[config.mk]
export PLATFORM = ihp-sg13g2
export DESIGN_NAME = multi_correlation_judge_flat
export DESIGN_NICKNAME = d
export VERILOG_FILES = /design/src/rtl/multi_correlation_judge_if.sv /design/src/rtl/multi_correlation_judge.sv /design/src/flat_wrapper.sv
export SDC_FILE = /design/constraint.sdc
export NUM_CORES = 1
export LEC_CHECK = 0
export ABC_AREA = 1
export BUFFER_PORTS_ARGS = -buffer_cell sg13g2_buf_2
export CORE_MARGIN = 25
export CORE_UTILIZATION = 62
export DETAILED_ROUTE_END_ITERATION = 8
export PLACE_DENSITY = 0.87
export SKIP_LAST_GASP = 1
export SLEW_MARGIN = 20
export SYNTH_ARGS = -nofsm -noshare
export SYNTH_HDL_FRONTEND = slang
export SYNTH_SLANG_ARGS = --single-unit
[constraint.sdc]
create_clock -name Clock -period 10.22 [get_ports Clock]
set_input_delay 1.022 -clock Clock [delete_from_list [all_inputs] [get_ports Clock]]
set_output_delay 1.022 -clock Clock [all_outputs]
set_load 0.05 [all_outputs]
[src/rtl/multi_correlation_judge_if.sv]
// multi_correlation_judge_if
//   Groups the round-data handshake and the result/score outputs of the
//   multi-contestant judge so producer and consumer connect with one port.
//
//   Parameters: N (guess width), K (channels), ROUNDS (rounds per game).
//   Signals:
//     Start       game start/restart pulse          (master -> slave)
//     In_valid    round data valid                   (master -> slave)
//     In_ready    round can be accepted              (slave  -> master)
//     Guesses     K packed N-bit guesses             (master -> slave)
//     Target_Num  shared N-bit target                (master -> slave)
//     Scores      K packed SW-bit accumulated scores (slave  -> master)
//     Round       rounds accepted this game          (slave  -> master)
//     Busy        game in progress                   (slave  -> master)
//     Done        Result valid                       (slave  -> master)
//     Result      K-bit winner mask                  (slave  -> master)
interface multi_correlation_judge_if #(
    parameter int N      = 32,
    parameter int K      = 4,
    parameter int ROUNDS = 10
);
    localparam int SW = $clog2(N * ROUNDS + 1);

    logic              Start;
    logic              In_valid;
    logic              In_ready;
    logic [K*N-1:0]    Guesses;
    logic [N-1:0]      Target_Num;
    logic [K*SW-1:0]   Scores;
    logic [7:0]        Round;
    logic              Busy;
    logic              Done;
    logic [K-1:0]      Result;

    modport master (
        output Start, In_valid, Guesses, Target_Num,
        input  In_ready, Scores, Round, Busy, Done, Result
    );

    modport slave (
        input  Start, In_valid, Guesses, Target_Num,
        output In_ready, Scores, Round, Busy, Done, Result
    );
endinterface

[src/rtl/multi_correlation_judge.sv]
// multi_correlation_judge
//   K-channel guessing judge. Each accepted round adds, per channel, the
//   number of bit positions where the guess agrees with the target. After
//   ROUNDS rounds a one-cycle DECIDE state flags every channel holding the
//   maximum score (ties all flagged, all-zero scores flag everybody).
//
//   Optional feature macro: EARLY_EXIT_EN
//     defined   - an exact match on any channel ends the game at once with
//                 Result = exact-match mask; scores of that round not added.
//     undefined - exact matches just score N; every game runs all rounds.
//
//   Ports:
//     Clock    rising-edge clock
//     Reset_n  asynchronous active-low reset
//     bus      multi_correlation_judge_if.slave (handshake, guesses, results)
module multi_correlation_judge #(
    parameter int N      = 32,
    parameter int K      = 4,
    parameter int ROUNDS = 10
) (
    input  logic                       Clock,
    input  logic                       Reset_n,
    multi_correlation_judge_if.slave   bus
);
    localparam int SW = $clog2(N * ROUNDS + 1);
    localparam int AW = $clog2(N + 1);

    typedef enum logic [1:0] {IDLE, PLAY, DECIDE, FIN} state_t;

    state_t          state_q, state_d;
    logic [SW-1:0]   score_q [K];
    logic [7:0]      round_q;
    logic [K-1:0]    result_q;
    logic            done_q;

    logic [AW-1:0]   agree [K];
    logic [K-1:0]    max_mask;
    logic [SW-1:0]   max_score;
    logic            restart;
    logic            accept;
    logic            early_hit;
    logic            last_round;
    logic [7:0]      round_inc;

    // Number of bit positions where guess and target agree.
    function automatic logic [AW-1:0] agree_count(input logic [N-1:0] g,
                                                  input logic [N-1:0] t);
        logic [N-1:0]  same;
        logic [AW-1:0] cnt;
        same = ~(g ^ t);
        cnt  = '0;
        for (int i = 0; i < N; i++) begin
            cnt = cnt + AW'(same[i]);
        end
        return cnt;
    endfunction

    always_comb begin
        for (int c = 0; c < K; c++) begin
            agree[c] = agree_count(bus.Guesses[c*N +: N], bus.Target_Num);
        end
    end

`ifdef EARLY_EXIT_EN
    logic [K-1:0] exact;

    always_comb begin
        exact = '0;
        for (int c = 0; c < K; c++) begin
            exact[c] = (bus.Guesses[c*N +: N] == bus.Target_Num);
        end
    end

    assign early_hit = |exact;
`else
    assign early_hit = 1'b0;
`endif

    // Maximum score and the mask of every channel holding it.
    always_comb begin
        max_score = '0;
        max_mask  = '0;
        for (int c = 0; c < K; c++) begin
            if (score_q[c] > max_score) begin
                max_score = score_q[c];
            end
        end
        for (int c = 0; c < K; c++) begin
            max_mask[c] = (score_q[c] == max_score);
        end
    end

    // Start is honoured everywhere except the single DECIDE cycle, which
    // always completes; in PLAY it wins over a simultaneous round.
    assign restart    = bus.Start && (state_q != DECIDE);
    assign accept     = bus.In_valid && (state_q == PLAY) && !restart;
    assign round_inc  = round_q + 8'd1;
    assign last_round = (round_inc == 8'(ROUNDS));

    always_comb begin
        state_d = state_q;
        case (state_q)
            IDLE: begin
                if (restart) state_d = PLAY;
            end
            PLAY: begin
                if (restart) begin
                    state_d = PLAY;
                end else if (accept) begin
                    if (early_hit)       state_d = FIN;
                    else if (last_round) state_d = DECIDE;
                end
            end
            DECIDE: begin
                state_d = FIN;
            end
            FIN: begin
                if (restart) state_d = PLAY;
            end
            default: state_d = IDLE;
        endcase
    end

    always_ff @(posedge Clock or negedge Reset_n) begin
        if (!Reset_n) begin
            state_q  <= IDLE;
            round_q  <= '0;
            result_q <= '0;
            done_q   <= 1'b0;
            for (int c = 0; c < K; c++) begin
                score_q[c] <= '0;
            end
        end else begin
            state_q <= state_d;
            if (restart) begin
                round_q  <= '0;
                result_q <= '0;
                done_q   <= 1'b0;
                for (int c = 0; c < K; c++) begin
                    score_q[c] <= '0;
                end
            end else if (accept) begin
                round_q <= round_inc;
`ifdef EARLY_EXIT_EN
                if (early_hit) begin
                    result_q <= exact;
                    done_q   <= 1'b1;
                end else begin
                    for (int c = 0; c < K; c++) begin
                        score_q[c] <= score_q[c] + SW'(agree[c]);
                    end
                end
`else
                for (int c = 0; c < K; c++) begin
                    score_q[c] <= score_q[c] + SW'(agree[c]);
                end
`endif
            end else if (state_q == DECIDE) begin
                result_q <= max_mask;
                done_q   <= 1'b1;
            end
        end
    end

    assign bus.In_ready = (state_q == PLAY);
    assign bus.Busy     = (state_q == PLAY) || (state_q == DECIDE);
    assign bus.Done     = done_q;
    assign bus.Result   = result_q;
    assign bus.Round    = round_q;

    for (genvar c = 0; c < K; c++) begin : g_scores
        assign bus.Scores[c*SW +: SW] = score_q[c];
    end
endmodule

[src/flat_wrapper.sv]
// flat-port wrapper written by rule: the top's interface ports become plain ports
module multi_correlation_judge_flat 
#(
    parameter int N      = 32,
    parameter int K      = 4,
    parameter int ROUNDS = 10
)
  (Clock, Reset_n, bus_Start, bus_In_valid, bus_Guesses, bus_Target_Num, bus_In_ready, bus_Scores, bus_Round, bus_Busy, bus_Done, bus_Result);
  multi_correlation_judge_if #(.N(N), .K(K), .ROUNDS(ROUNDS)) bus_i ();
  input  logic Clock;
  input  logic Reset_n;
  input wire logic [$bits(bus_i.Start)-1:0] bus_Start;
  input wire logic [$bits(bus_i.In_valid)-1:0] bus_In_valid;
  input wire logic [$bits(bus_i.Guesses)-1:0] bus_Guesses;
  input wire logic [$bits(bus_i.Target_Num)-1:0] bus_Target_Num;
  output wire logic [$bits(bus_i.In_ready)-1:0] bus_In_ready;
  output wire logic [$bits(bus_i.Scores)-1:0] bus_Scores;
  output wire logic [$bits(bus_i.Round)-1:0] bus_Round;
  output wire logic [$bits(bus_i.Busy)-1:0] bus_Busy;
  output wire logic [$bits(bus_i.Done)-1:0] bus_Done;
  output wire logic [$bits(bus_i.Result)-1:0] bus_Result;
  assign bus_i.Start = bus_Start;
  assign bus_i.In_valid = bus_In_valid;
  assign bus_i.Guesses = bus_Guesses;
  assign bus_i.Target_Num = bus_Target_Num;
  assign bus_In_ready = bus_i.In_ready;
  assign bus_Scores = bus_i.Scores;
  assign bus_Round = bus_i.Round;
  assign bus_Busy = bus_i.Busy;
  assign bus_Done = bus_i.Done;
  assign bus_Result = bus_i.Result;
  multi_correlation_judge #(.N(N), .K(K), .ROUNDS(ROUNDS)) u_core (.Clock(Clock), .Reset_n(Reset_n), .bus(bus_i));
endmodule
Yosys cells after proc, flatten, opt, wreduce, memory -nomap -nowiden
Index checks and enable logic that the tools add are counted.

storage, ports and cells
  bits in registers = 51
  input bits = 164
  logic and storage cells = 192

operators by class
  add/subtract/negate cells = 129
  order comparisons = 4
  eq/ne operators = 13
  mux-type cells = 19
  bitwise operators = 8
  reduce and logical (&&, ||, !) cells = 11

operators with widths
  cell                 count
  $add 6x1->6          120
  $not 32->32          4
  $xor 32x32->32       4
  $mux 36              2
  $add 9x6->9          4
  $eq 9x9->1           4
  $mux 9               4
  $gt 9x9->1           3
  $mux 8               2
  $mux 4               3
  $gt 9x1->1 const B   1
  $add 1x1->2          4
  $add 8x1->8 const B  1
  $eq 8x4->1 const B   1
  $mux 2               4
  $ne 3x1->1 const B   2
  $pmux 2 s3           1
  $eq 2x2->1 const B   2
  $ne 2x1->1 const B   2
  $reduce_bool 2->1    2
  $logic_and 1x1->1    3
  $mux 1               3
  $reduce_and 3->1     1
  $eq 2x1->1 const B   1
  6 further kinds      6

Depth between registers and ports, before layout
Gate-level depths: netlist of the first run.

  depth in word-level cells = 36
  mapped depth = 47
  mapped depth without buffers = 44

Least setup slack after synthesis of the first run
Ideal clock, no wire load.

  kind = input port to flip-flop
  from = input port bus_Target_Num[1]
  to = register u_core.score_q (netlist bit u_core.bus.Scores[34])
  setup time = 0.119 ns
  arrival = 3.931 ns
  slack = 6.170 ns
  cell stages on the path = 30
  path buffers = 1
  cell sequence = buf_16 -> xnor2_1 -> nand2_2 -> nand2_2 -> xnor2_1 -> xnor2_1 -> nand2_1 -> a21oi_2 -> xnor2_1 -> xnor2_1 -> xnor2_1 -> xor2_1 -> xor2_1 -> xnor2_1 -> xnor2_1 -> xnor2_1 -> xnor2_1 -> xnor2_1 -> nor2_2 -> o21ai_1 -> a21oi_2 -> o21ai_1 -> nand2_2 -> nand2_2 -> nand2_2 -> nand2_2 -> nand2_2 -> nor2_2 -> nor2_2 -> nor2_2

between the ends
  cells in the longest elaborated chain, start to end = 36

RTL lines
  element                         RTL line                        RTL
  start: declaration              flat_wrapper.sv:15              input wire logic [$bits(bus_i.Target_Num)-1:0] bus_Target_Num;
  $xor 32x32->32                  multi_correlation_judge.sv:50   same = ~(g ^ t);
  $not 32->32                     multi_correlation_judge.sv:50
  $add 1x1->2                     multi_correlation_judge.sv:53   cnt = cnt + AW'(same[i]);
  $add 6x1->6 (30 in a row)       multi_correlation_judge.sv:53
  $add 9x6->9                     multi_correlation_judge.sv:155  score_q[c] <= score_q[c] + SW'(agree[c]);
  $mux 36                         multi_correlation_judge.sv:142  end else if (accept) begin
  $mux 36                         multi_correlation_judge.sv:135  if (restart) begin
  end signal: indexed assignment  multi_correlation_judge.sv:155
  end: declaration                multi_correlation_judge.sv:31   logic [SW-1:0] score_q [K];

No other way between the ends. The select of a mux whose other input is x is not followed.
A chain may end at the register's enable or synchronous reset.

Worst setup path in the final report of the first run
  from = input port bus_Target_Num[0]
  to = register u_core.score_q (netlist bit u_core.bus.Scores[34])

The elaborated chain is that of the path after synthesis.

==> results.cfg, run 1 <==
[finish]
syn2layout_area_growth_pct = 7.83
fillCellCount = 1500
drive_above_1_share_pct = 17.8
num_antenna_cells = 0
layout.nets = 1935
most-common-layout-cells = 287 x nand2_1, 242 x xnor2_1, 214 x buf_2, 191 x inv_1, 127 x nand3_1
final_common_cell = nand2_1

[worst_setup_path]
critPathSlowestCell = xnor2_1
cp-start-kind = input pin
path_depth = 30
path_buf_inv = 1
crit_top_cell = xnor2_1
end_kind = flip-flop
critPathTopFamily = XOR/XNOR gates
worstSetupPathType = input pin to flip-flop
crit_required_ns = 10.28
slowest_delay_ns = 0.26
arrival_ns = 4.53
r2r_cells = 44
critPathMaxFanout = 8

[logic_synthesis]
yosysUniqueCellTypes = 30
syn_area_um2 = 17500
yosys_warnings = 1
synth_comb_area_leader = simple AND/OR/NAND/NOR gates
synth_compound_area_share_pct = 12.2
synthSimpleGateAreaFrac_pct = 35.1
postSynthAreaPerCell_um2 = 10.9
synthesis.nets = 1764
netlist_instances = 1600
seq_area_frac_synth_pct = 14.3
synth_xor_xnor_area_share_pct = 26.6
synth_seq_cells = 51
synth_mux_area_share_pct = 0

[clocking]
cts_tree = built
postCtsHoldBufs = 0
cts_root_buf = buf_8
htreeDepth = 3
postCtsResizedCells = 0
ctsLongestPathBuffers = 2
cts_sinks = 51
clkSlewWorstSetupHoldPaths_ns = 0.03
clkLatencyLatePin_ns = 0.18
postCtsSetupBuffers = 0
cts_buffers = 9

[routing]
drt-wirelength-per-cell_um = 22.6
metal2Wirelength_mm = 19.9
wl_metal3_mm = 17.5
first_pass_iters = 5
wl_metal4_mm = 2.69
drc = 0
totalWireLength_mm = 40.2
initialDrtViolationCount = 681
via_per_inst = 5.81
ant_nets = 0
vias = 10300

[floorplan]
die_h_um = 218
dieArea_um2 = 47500
rows = 44
taps = 0
io_pins = 215
initial_core_util_pct = 62.9
die_x_um = 218
core_um2 = 27800

[sta]
worstMarginPinSlew_ns = 0.323
tns_ns = 0
timing.final.crit_period_ns = 4.47
slew_viol_final = 0
fmax_mhz = 224
timing.final.crit_share_pct = 43.8
relSlewSlack_pct = 87.1
hold_viol_final = 0
drv_fanout = 0
rsz0062_at_grt = no
fin_worst_skew_ns = 0.00407
setup_violations = 0

[global_routing]
grt_pass1_vias = 9826
overflow = 0
antenna_found_initial = 0
grt_pass1_wl_mm = 62.1
grt_usage_pct = 11.0
grt_start_max_net_pins = 9

[place]
routabilityCongestion = 0.629
hpwl_mm = 35.9
portBuffers = 214

[worst_hold_path]
hold_path_class = flip-flop to flip-flop
holdPathStages = 2

[run]
cap_violations = 0

[status]
status = completed
==> flip-flops by register name, indices dropped and copies added, names as in the netlist <==
register           flops
u_core.bus.Result      4
u_core.bus.Scores     36
u_core.state_q         2
u_core.bus.Round       8
u_core.bus.Done        1
==> synthesized netlist by cell type, drive strengths merged <==
cell	number	share of area (%)
nand2	353	16
xnor2	242	20
inv	194	6.1
nand3	127	6.6
nor2	124	5.3
a21oi	101	5.6
o21ai	86	4.5
buf	79	5.7
xor2	78	6.5
dfrbpq	51	14
nor2b	37	2.0
nand2b	35	1.8
and2	26	1.3
a21o	18	1.3
nor3	15	0.78
nand4	11	0.68
a22oi	8	0.50
a221oi	5	0.42
nand3b	4	0.29
nor4	3	0.19
or2	3	0.16
==> metal layers <==
| metal | vias up | track usage (%) | share of wire [%] |
|---|---|---|---|
| Metal1 | 5373 | - | - |
| Metal2 | 4546 | 27.5 | 50 |
| Metal3 | 382 | 17.3 | 44 |
| Metal4 | 3 | 0.313 | 6.7 |
| Metal5 | - | 0 | 0.020 |
==> worst register-to-register path: cells and delay by family, from the launching register on <==
family	cells	stage delay [ns]
AND/OR/NAND/NOR	32	2.41
buffers and inverters	6	0.71
AO/OA/AOI/OAI	6	0.60
flip-flops	1	0.27
==> worst paths after layout <==
path	start	to	slack [ns]
hold reg to reg	u_core.bus.Result[1]$_DFFE_PN0P_	u_core.bus.Result[1]$_DFFE_PN0P_	0.30
setup / recovery	bus_Target_Num[0]	u_core.bus.Scores[34]$_DFFE_PN0P_	5.75
setup reg to reg	u_core.bus.Scores[10]$_DFFE_PN0P_	u_core.bus.Result[0]$_DFFE_PN0P_	6.10
min in group asynchronous	Reset_n	u_core.bus.Round[3]$_DFFE_PN0P_	1.06
max in group asynchronous	Reset_n	u_core.bus.Result[2]$_DFFE_PN0P_	8.50
hold / removal	u_core.bus.Result[1]$_DFFE_PN0P_	u_core.bus.Result[1]$_DFFE_PN0P_	0.30
==> layout make-up <==
type	count	area [µm²]	share of cell area, %
multi-input combinational	1276	12900	68.5
clock inverter	5	27.2	0.144
timing repair buffer	239	2120	11.3
sequential	51	2500	13.2
clock buffer	9	212	1.13
inverter	194	1070	5.68
==> logic make-up after synthesis <==
logic type / Yosys count
AOI/OAI and AO/OA: 218
xor gates and xnor gates: 320
buffers and inverters: 273
DFF: 51
and+or+nand+nor: 738
==> metrics by stage <==
stage	std cells	util (%)	cell area [µm²]	hold slack [ns]	setup WS, ns
detailed placement	1760	67.0	18600	0.291	5.63
floorplan	1600	-	17500	0.289	6.17
CTS	1774	67.9	18900	0.302	5.81
global route	1774	67.9	18900	0.314	5.38
global placement	1760	67.0	18600	0.284	5.77
finish	1774	67.9	18900	0.304	5.75
Power of run 1 is not shown: default switching activity piles up to over one toggle a cycle in this logic, so the estimate is an artifact.
==> inputs of run 2 (changes only) <==
--- a/config.mk
+++ b/config.mk
@@ -8,9 +8,9 @@
 export ABC_AREA = 1
 export BUFFER_PORTS_ARGS = -buffer_cell sg13g2_buf_2
 export CORE_MARGIN = 25
-export CORE_UTILIZATION = 62
+export CORE_UTILIZATION = 54
 export DETAILED_ROUTE_END_ITERATION = 8
-export PLACE_DENSITY = 0.87
+export PLACE_DENSITY = 0.8
 export SKIP_LAST_GASP = 1
 export SLEW_MARGIN = 20
 export SYNTH_ARGS = -nofsm -noshare
==> constraint.sdc (replaced) <==
create_clock -name Clock -period 3.9 [get_ports Clock]
set_input_delay 0.39 -clock Clock [delete_from_list [all_inputs] [get_ports Clock]]
set_output_delay 0.39 -clock Clock [all_outputs]
set_load 0.05 [all_outputs]
==> results.cfg, run 2 (synthesis gave the netlist of run 1 again) <==
[status]
status = completed

[sta]
hold_viol_final = 0
timing.final.crit_period_ns = 3.72
worstMarginPinSlew_ns = 0.271
drv_fanout = 0
rsz0062_at_grt = yes
setup_violations = 0
relSlewSlack_pct = 89.2
fmax_mhz = 269
final.setup.worst_slack_ns = 0.178
fin_worst_skew_ns = 0.00515
timing.final.crit_share_pct = 95.4
slew_viol_final = 0

[worst_setup_path]
arrival_ns = 3.76
crit_required_ns = 3.94
cp-start-kind = input pin
timing.rr.start = u_core.bus.Scores[15]$_DFFE_PN0P_
r2r_cells = 40
worstSetupPathType = input pin to flip-flop
r2r_slack_ns = 0.22
critPathMaxFanout = 8
regToRegEndpoint = u_core.bus.Result[1]$_DFFE_PN0P_
slowest_delay_ns = 0.17
end_kind = flip-flop
critPathSlowestCell = xnor2_1

[floorplan]
taps = 0
initial_core_util_pct = 55.0
io_pins = 215
rows = 47
die_x_um = 230
die_h_um = 230
dieArea_um2 = 52900
core_um2 = 31800

[clocking]
cts_sinks = 51
ctsLongestPathBuffers = 2
cts_tree = built
clkSlewWorstSetupHoldPaths_ns = 0.03
cts_root_buf = buf_8
htreeDepth = 3
clkLatencyLatePin_ns = 0.18
cts_buffers = 9

[finish]
fillCellCount = 1804
most-common-layout-cells = 264 x nand2_1, 242 x xnor2_1, 220 x buf_2, 186 x inv_1, 127 x nand3_1
num_antenna_cells = 0
drive_above_1_share_pct = 20.0
largest_reg_flops = 36
final_common_cell = nand2_1
instances_no_fill = 1861
syn2layout_area_growth_pct = 12.6
layout.nets = 2022

[routing]
via_per_inst = 5.74
drc = 0
totalWireLength_mm = 42.4
first_pass_iters = 5
initialDrtViolationCount = 712
ant_nets = 0
metal2Wirelength_mm = 20.9
wl_metal3_mm = 18.5
drt-wirelength-per-cell_um = 22.8
vias = 10700
top_layer_used = Metal5
wl_metal4_mm = 3.01

[global_routing]
grt_start_max_net_pins = 9
grt_pass1_wl_mm = 62.5
grt_usage_pct = 10.2
antenna_found_initial = 0
grt_pass1_vias = 9757
overflow = 0

[place]
dpl_worst_slack_ns = 0.00281
hpwl_mm = 36.3
portBuffers = 214
routabilityCongestion = 0.614
placedCellCount = 1771

[worst_hold_path]
min_from = u_core.bus.Result[2]$_DFFE_PN0P_
hold_end = u_core.bus.Result[2]$_DFFE_PN0P_
hold_path_class = flip-flop to flip-flop
holdPathStages = 2

[run]
cap_violations = 0
run 2: cell types whose count changed in the layout (fill, tap and decap cells not counted), sizes merged:
cell  change
buf      +87
run 2: metrics by stage:
| step | util [%] | hold slack [ns] | cell area, µm² | TNS (ns) |
|---|---|---|---|---|
| 2_1_floorplan | - | 0.289 | 17500 | 0 |
| 6_report | 61.9 | 0.302 | 19700 | 0 |
| 4_1_cts | 59.6 | 0.306 | 19000 | 0 |
| 3_3_place_gp | 58.8 | 0.288 | 18700 | 0 |
| 5_1_grt | 61.9 | 0.317 | 19700 | -0.822 |
| 3_5_place_dp | 58.8 | 0.293 | 18700 | 0 |
run 2: timing repair:
action | 4_1_cts | 5_1_grt
gates resized for setup | 0 | 53
hold buffers | 0 | 0
setup endpoints to repair | 0 | 18
setup buffers | 0 | 76
run 2: metal layers:
layer,track usage [%],up-vias
Metal5,0,-
Metal1,-,5541
Metal3,16.3,463
Metal4,0.343,4
Metal2,25.2,4678
run 2: final cells by class:
type / instances / area (µm²) / area share (%)
Clock inverter: 5 / 27.2 / 0.138
Sequential cell: 51 / 2510 / 12.8
Multi-Input combinational cell: 1276 / 13100 / 66.3
Clock buffer: 9 / 212 / 1.08
Timing Repair Buffer: 326 / 2800 / 14.2
Inverter: 194 / 1080 / 5.48
run 2: how the worst max path moves through the flow:
| stage | depth (start not counted) | start | endpoint |
|---|---|---|---|
| floorplan | 30 | bus_Target_Num[1] | u_core.bus.Scores[34]$_DFFE_PN0P_ |
| global placement | 31 | bus_Target_Num[1] | u_core.bus.Scores[24]$_DFFE_PN0P_ |
| detailed placement | 32 | bus_Target_Num[1] | u_core.bus.Scores[25]$_DFFE_PN0P_ |
| CTS | 40 | u_core.bus.Scores[5]$_DFFE_PN0P_ | u_core.bus.Result[1]$_DFFE_PN0P_ |
| global route | 43 | u_core.bus.Scores[2]$_DFFE_PN0P_ | u_core.bus.Result[0]$_DFFE_PN0P_ |
| finish | 32 | bus_Target_Num[1] | u_core.bus.Scores[33]$_DFFE_PN0P_ |
run 2: worst max-delay path: cells and delay by family:
family,cells,cell delay [ns]
xor+xnor,12,1.74
simple gates,11,0.78
buf+inv,5,0.45
compound gates,4,0.41
Power of run 2 is left out for the same reason.
==> inputs of run 3 (changes only) <==
--- a/config.mk
+++ b/config.mk
@@ -7,10 +7,10 @@
 export LEC_CHECK = 0
 export ABC_AREA = 1
 export BUFFER_PORTS_ARGS = -buffer_cell sg13g2_buf_2
-export CORE_MARGIN = 25
+export CORE_MARGIN = 20
 export CORE_UTILIZATION = 54
 export DETAILED_ROUTE_END_ITERATION = 8
-export PLACE_DENSITY = 0.8
+export PLACE_DENSITY = 0.89
 export SKIP_LAST_GASP = 1
 export SLEW_MARGIN = 20
 export SYNTH_ARGS = -nofsm -noshare
==> results.cfg, run 3 (synthesis gave the netlist of run 1 again) <==
[routing]
via_per_inst = 5.87
totalWireLength_mm = 44.8
drt-wirelength-per-cell_um = 23.8
initialDrtViolationCount = 735
first_pass_iters = 4
vias = 11100
ant_nets = 0
drc = 0

[run]
cap_violations = 0

[worst_setup_path]
end_kind = flip-flop
crit_top_cell = xnor2_1
slowest_delay_ns = 0.23
crit_required_ns = 3.96
worstSetupPathType = input pin to flip-flop
arrival_ns = 4.00
cp-start-kind = input pin
critPathSlowestCell = xnor2_1
critPathMaxFanout = 4

[global_routing]
grt_start_max_net_pins = 9
overflow = 0
grt_pass1_vias = 9817
grt_pass1_wl_mm = 63.9
antenna_found_initial = 0
grt_usage_pct = 11.2

[floorplan]
rows = 46
die_x_um = 220
die_h_um = 220
taps = 0
initial_core_util_pct = 56.0
core_um2 = 31200
io_pins = 215
dieArea_um2 = 48400

[clocking]
postCtsHoldBufs = 0
clkLatencyLatePin_ns = 0.18
clkSlewWorstSetupHoldPaths_ns = 0.03
cts_tree = built
cts_sinks = 51
cts_buffers = 9
ctsLongestPathBuffers = 2
cts_root_buf = buf_8
htreeDepth = 3

[sta]
whs_ns = 0.300
drv_fanout = 0
rsz0062_at_grt = yes
final.setup.worst_slack_ns = -0.0365
tns_ns = -0.0600
timing.final.crit_period_ns = 3.94
fin_worst_skew_ns = 0.00473
fmax_mhz = 254
worstMarginPinSlew_ns = 0.301
hold_viol_final = 0
timing.final.crit_share_pct = 101
slew_viol_final = 0
setup_violations = 2
relSlewSlack_pct = 88.0

[finish]
syn2layout_area_growth_pct = 14.8
final_common_cell = nand2_1
layout.nets = 2044
most-common-layout-cells = 260 x nand2_1, 242 x xnor2_1, 210 x buf_2, 191 x inv_1, 127 x nand3_1
largest_reg_flops = 36
instances_no_fill = 1883
fillCellCount = 1604
drive_above_1_share_pct = 19.3
num_antenna_cells = 0

[place]
placedCellCount = 1773
routabilityCongestion = 0.642
hpwl_mm = 36.7
dpl_worst_slack_ns = -0.0704
portBuffers = 214

[status]
failed_checks = setup timing
status = complete, but fails checks

[worst_hold_path]
hold_path_class = flip-flop to flip-flop
## run 3: cell types whose count changed in the layout (fill, tap and decap cells not counted), moves of 3 or more
cell / delta
inv_1: +5
nand2_2: +4
buf_16: +4
inv_2: -5
a21oi_1: -3
buf_1: +24
dfrbpq_1: +7
buf_8: +6
dfrbpq_2: -7
buf_2: -10
nand2_1: -4
a21oi_2: +3
## run 3: through the flow
stage | utilization (%) | cell area [µm²]
2_1_floorplan | - | 17500
3_3_place_gp | 60.0 | 18700
3_5_place_dp | 60.0 | 18700
4_1_cts | 60.8 | 19000
5_1_grt | 64.3 | 20100
6_report | 64.3 | 20100
## run 3: final timing paths
check	slack (ns)	start	endpoint	depth (start not counted)
setup / recovery	-0.04	bus_Target_Num[18]	u_core.bus.Scores[17]$_DFFE_PN0P_	32
hold / removal	0.30	u_core.bus.Result[1]$_DFFE_PN0P_	u_core.bus.Result[1]$_DFFE_PN0P_	2
setup reg to reg	0.23	u_core.bus.Scores[5]$_DFFE_PN0P_	u_core.bus.Result[2]$_DFFE_PN0P_	40
hold reg to reg	0.30	u_core.bus.Result[1]$_DFFE_PN0P_	u_core.bus.Result[1]$_DFFE_PN0P_	2
max in group asynchronous	2.41	Reset_n	u_core.bus.Scores[0]$_DFFE_PN0P_	5
min in group asynchronous	0.41	Reset_n	u_core.bus.Round[1]$_DFFE_PN0P_	1
## run 3: critical path, delay by kind of cell
family	cells	cell delay, ns
compound gates	4	0.57
xor+xnor	10	1.70
simple gates	14	1.06
buf+inv	4	0.28
## run 3: final cells by class
class	count	area (µm²)	share of cell area [%]
Multi-Input combinational cell	1276	13100	65.2
Timing Repair Buffer	348	3180	15.8
Sequential cell	51	2500	12.5
Inverter	194	1070	5.33
Clock buffer	9	212	1.06
Clock inverter	5	27.2	0.136
## run 3: repair_timing
item	in CTS	in global routing
setup buffers	0	96
gates resized for setup	0	62
endpoints found under the setup margin	0	20
## run 3: layer usage
layer	up-vias	GRT usage (%)	routed length (µm)
Metal1	5586	-	-
Metal2	4881	28.1	21600
Metal4	10	0.861	4530
Metal3	583	17.1	18600
Metal5	-	0	45
Power of run 3 is left out for the same reason.
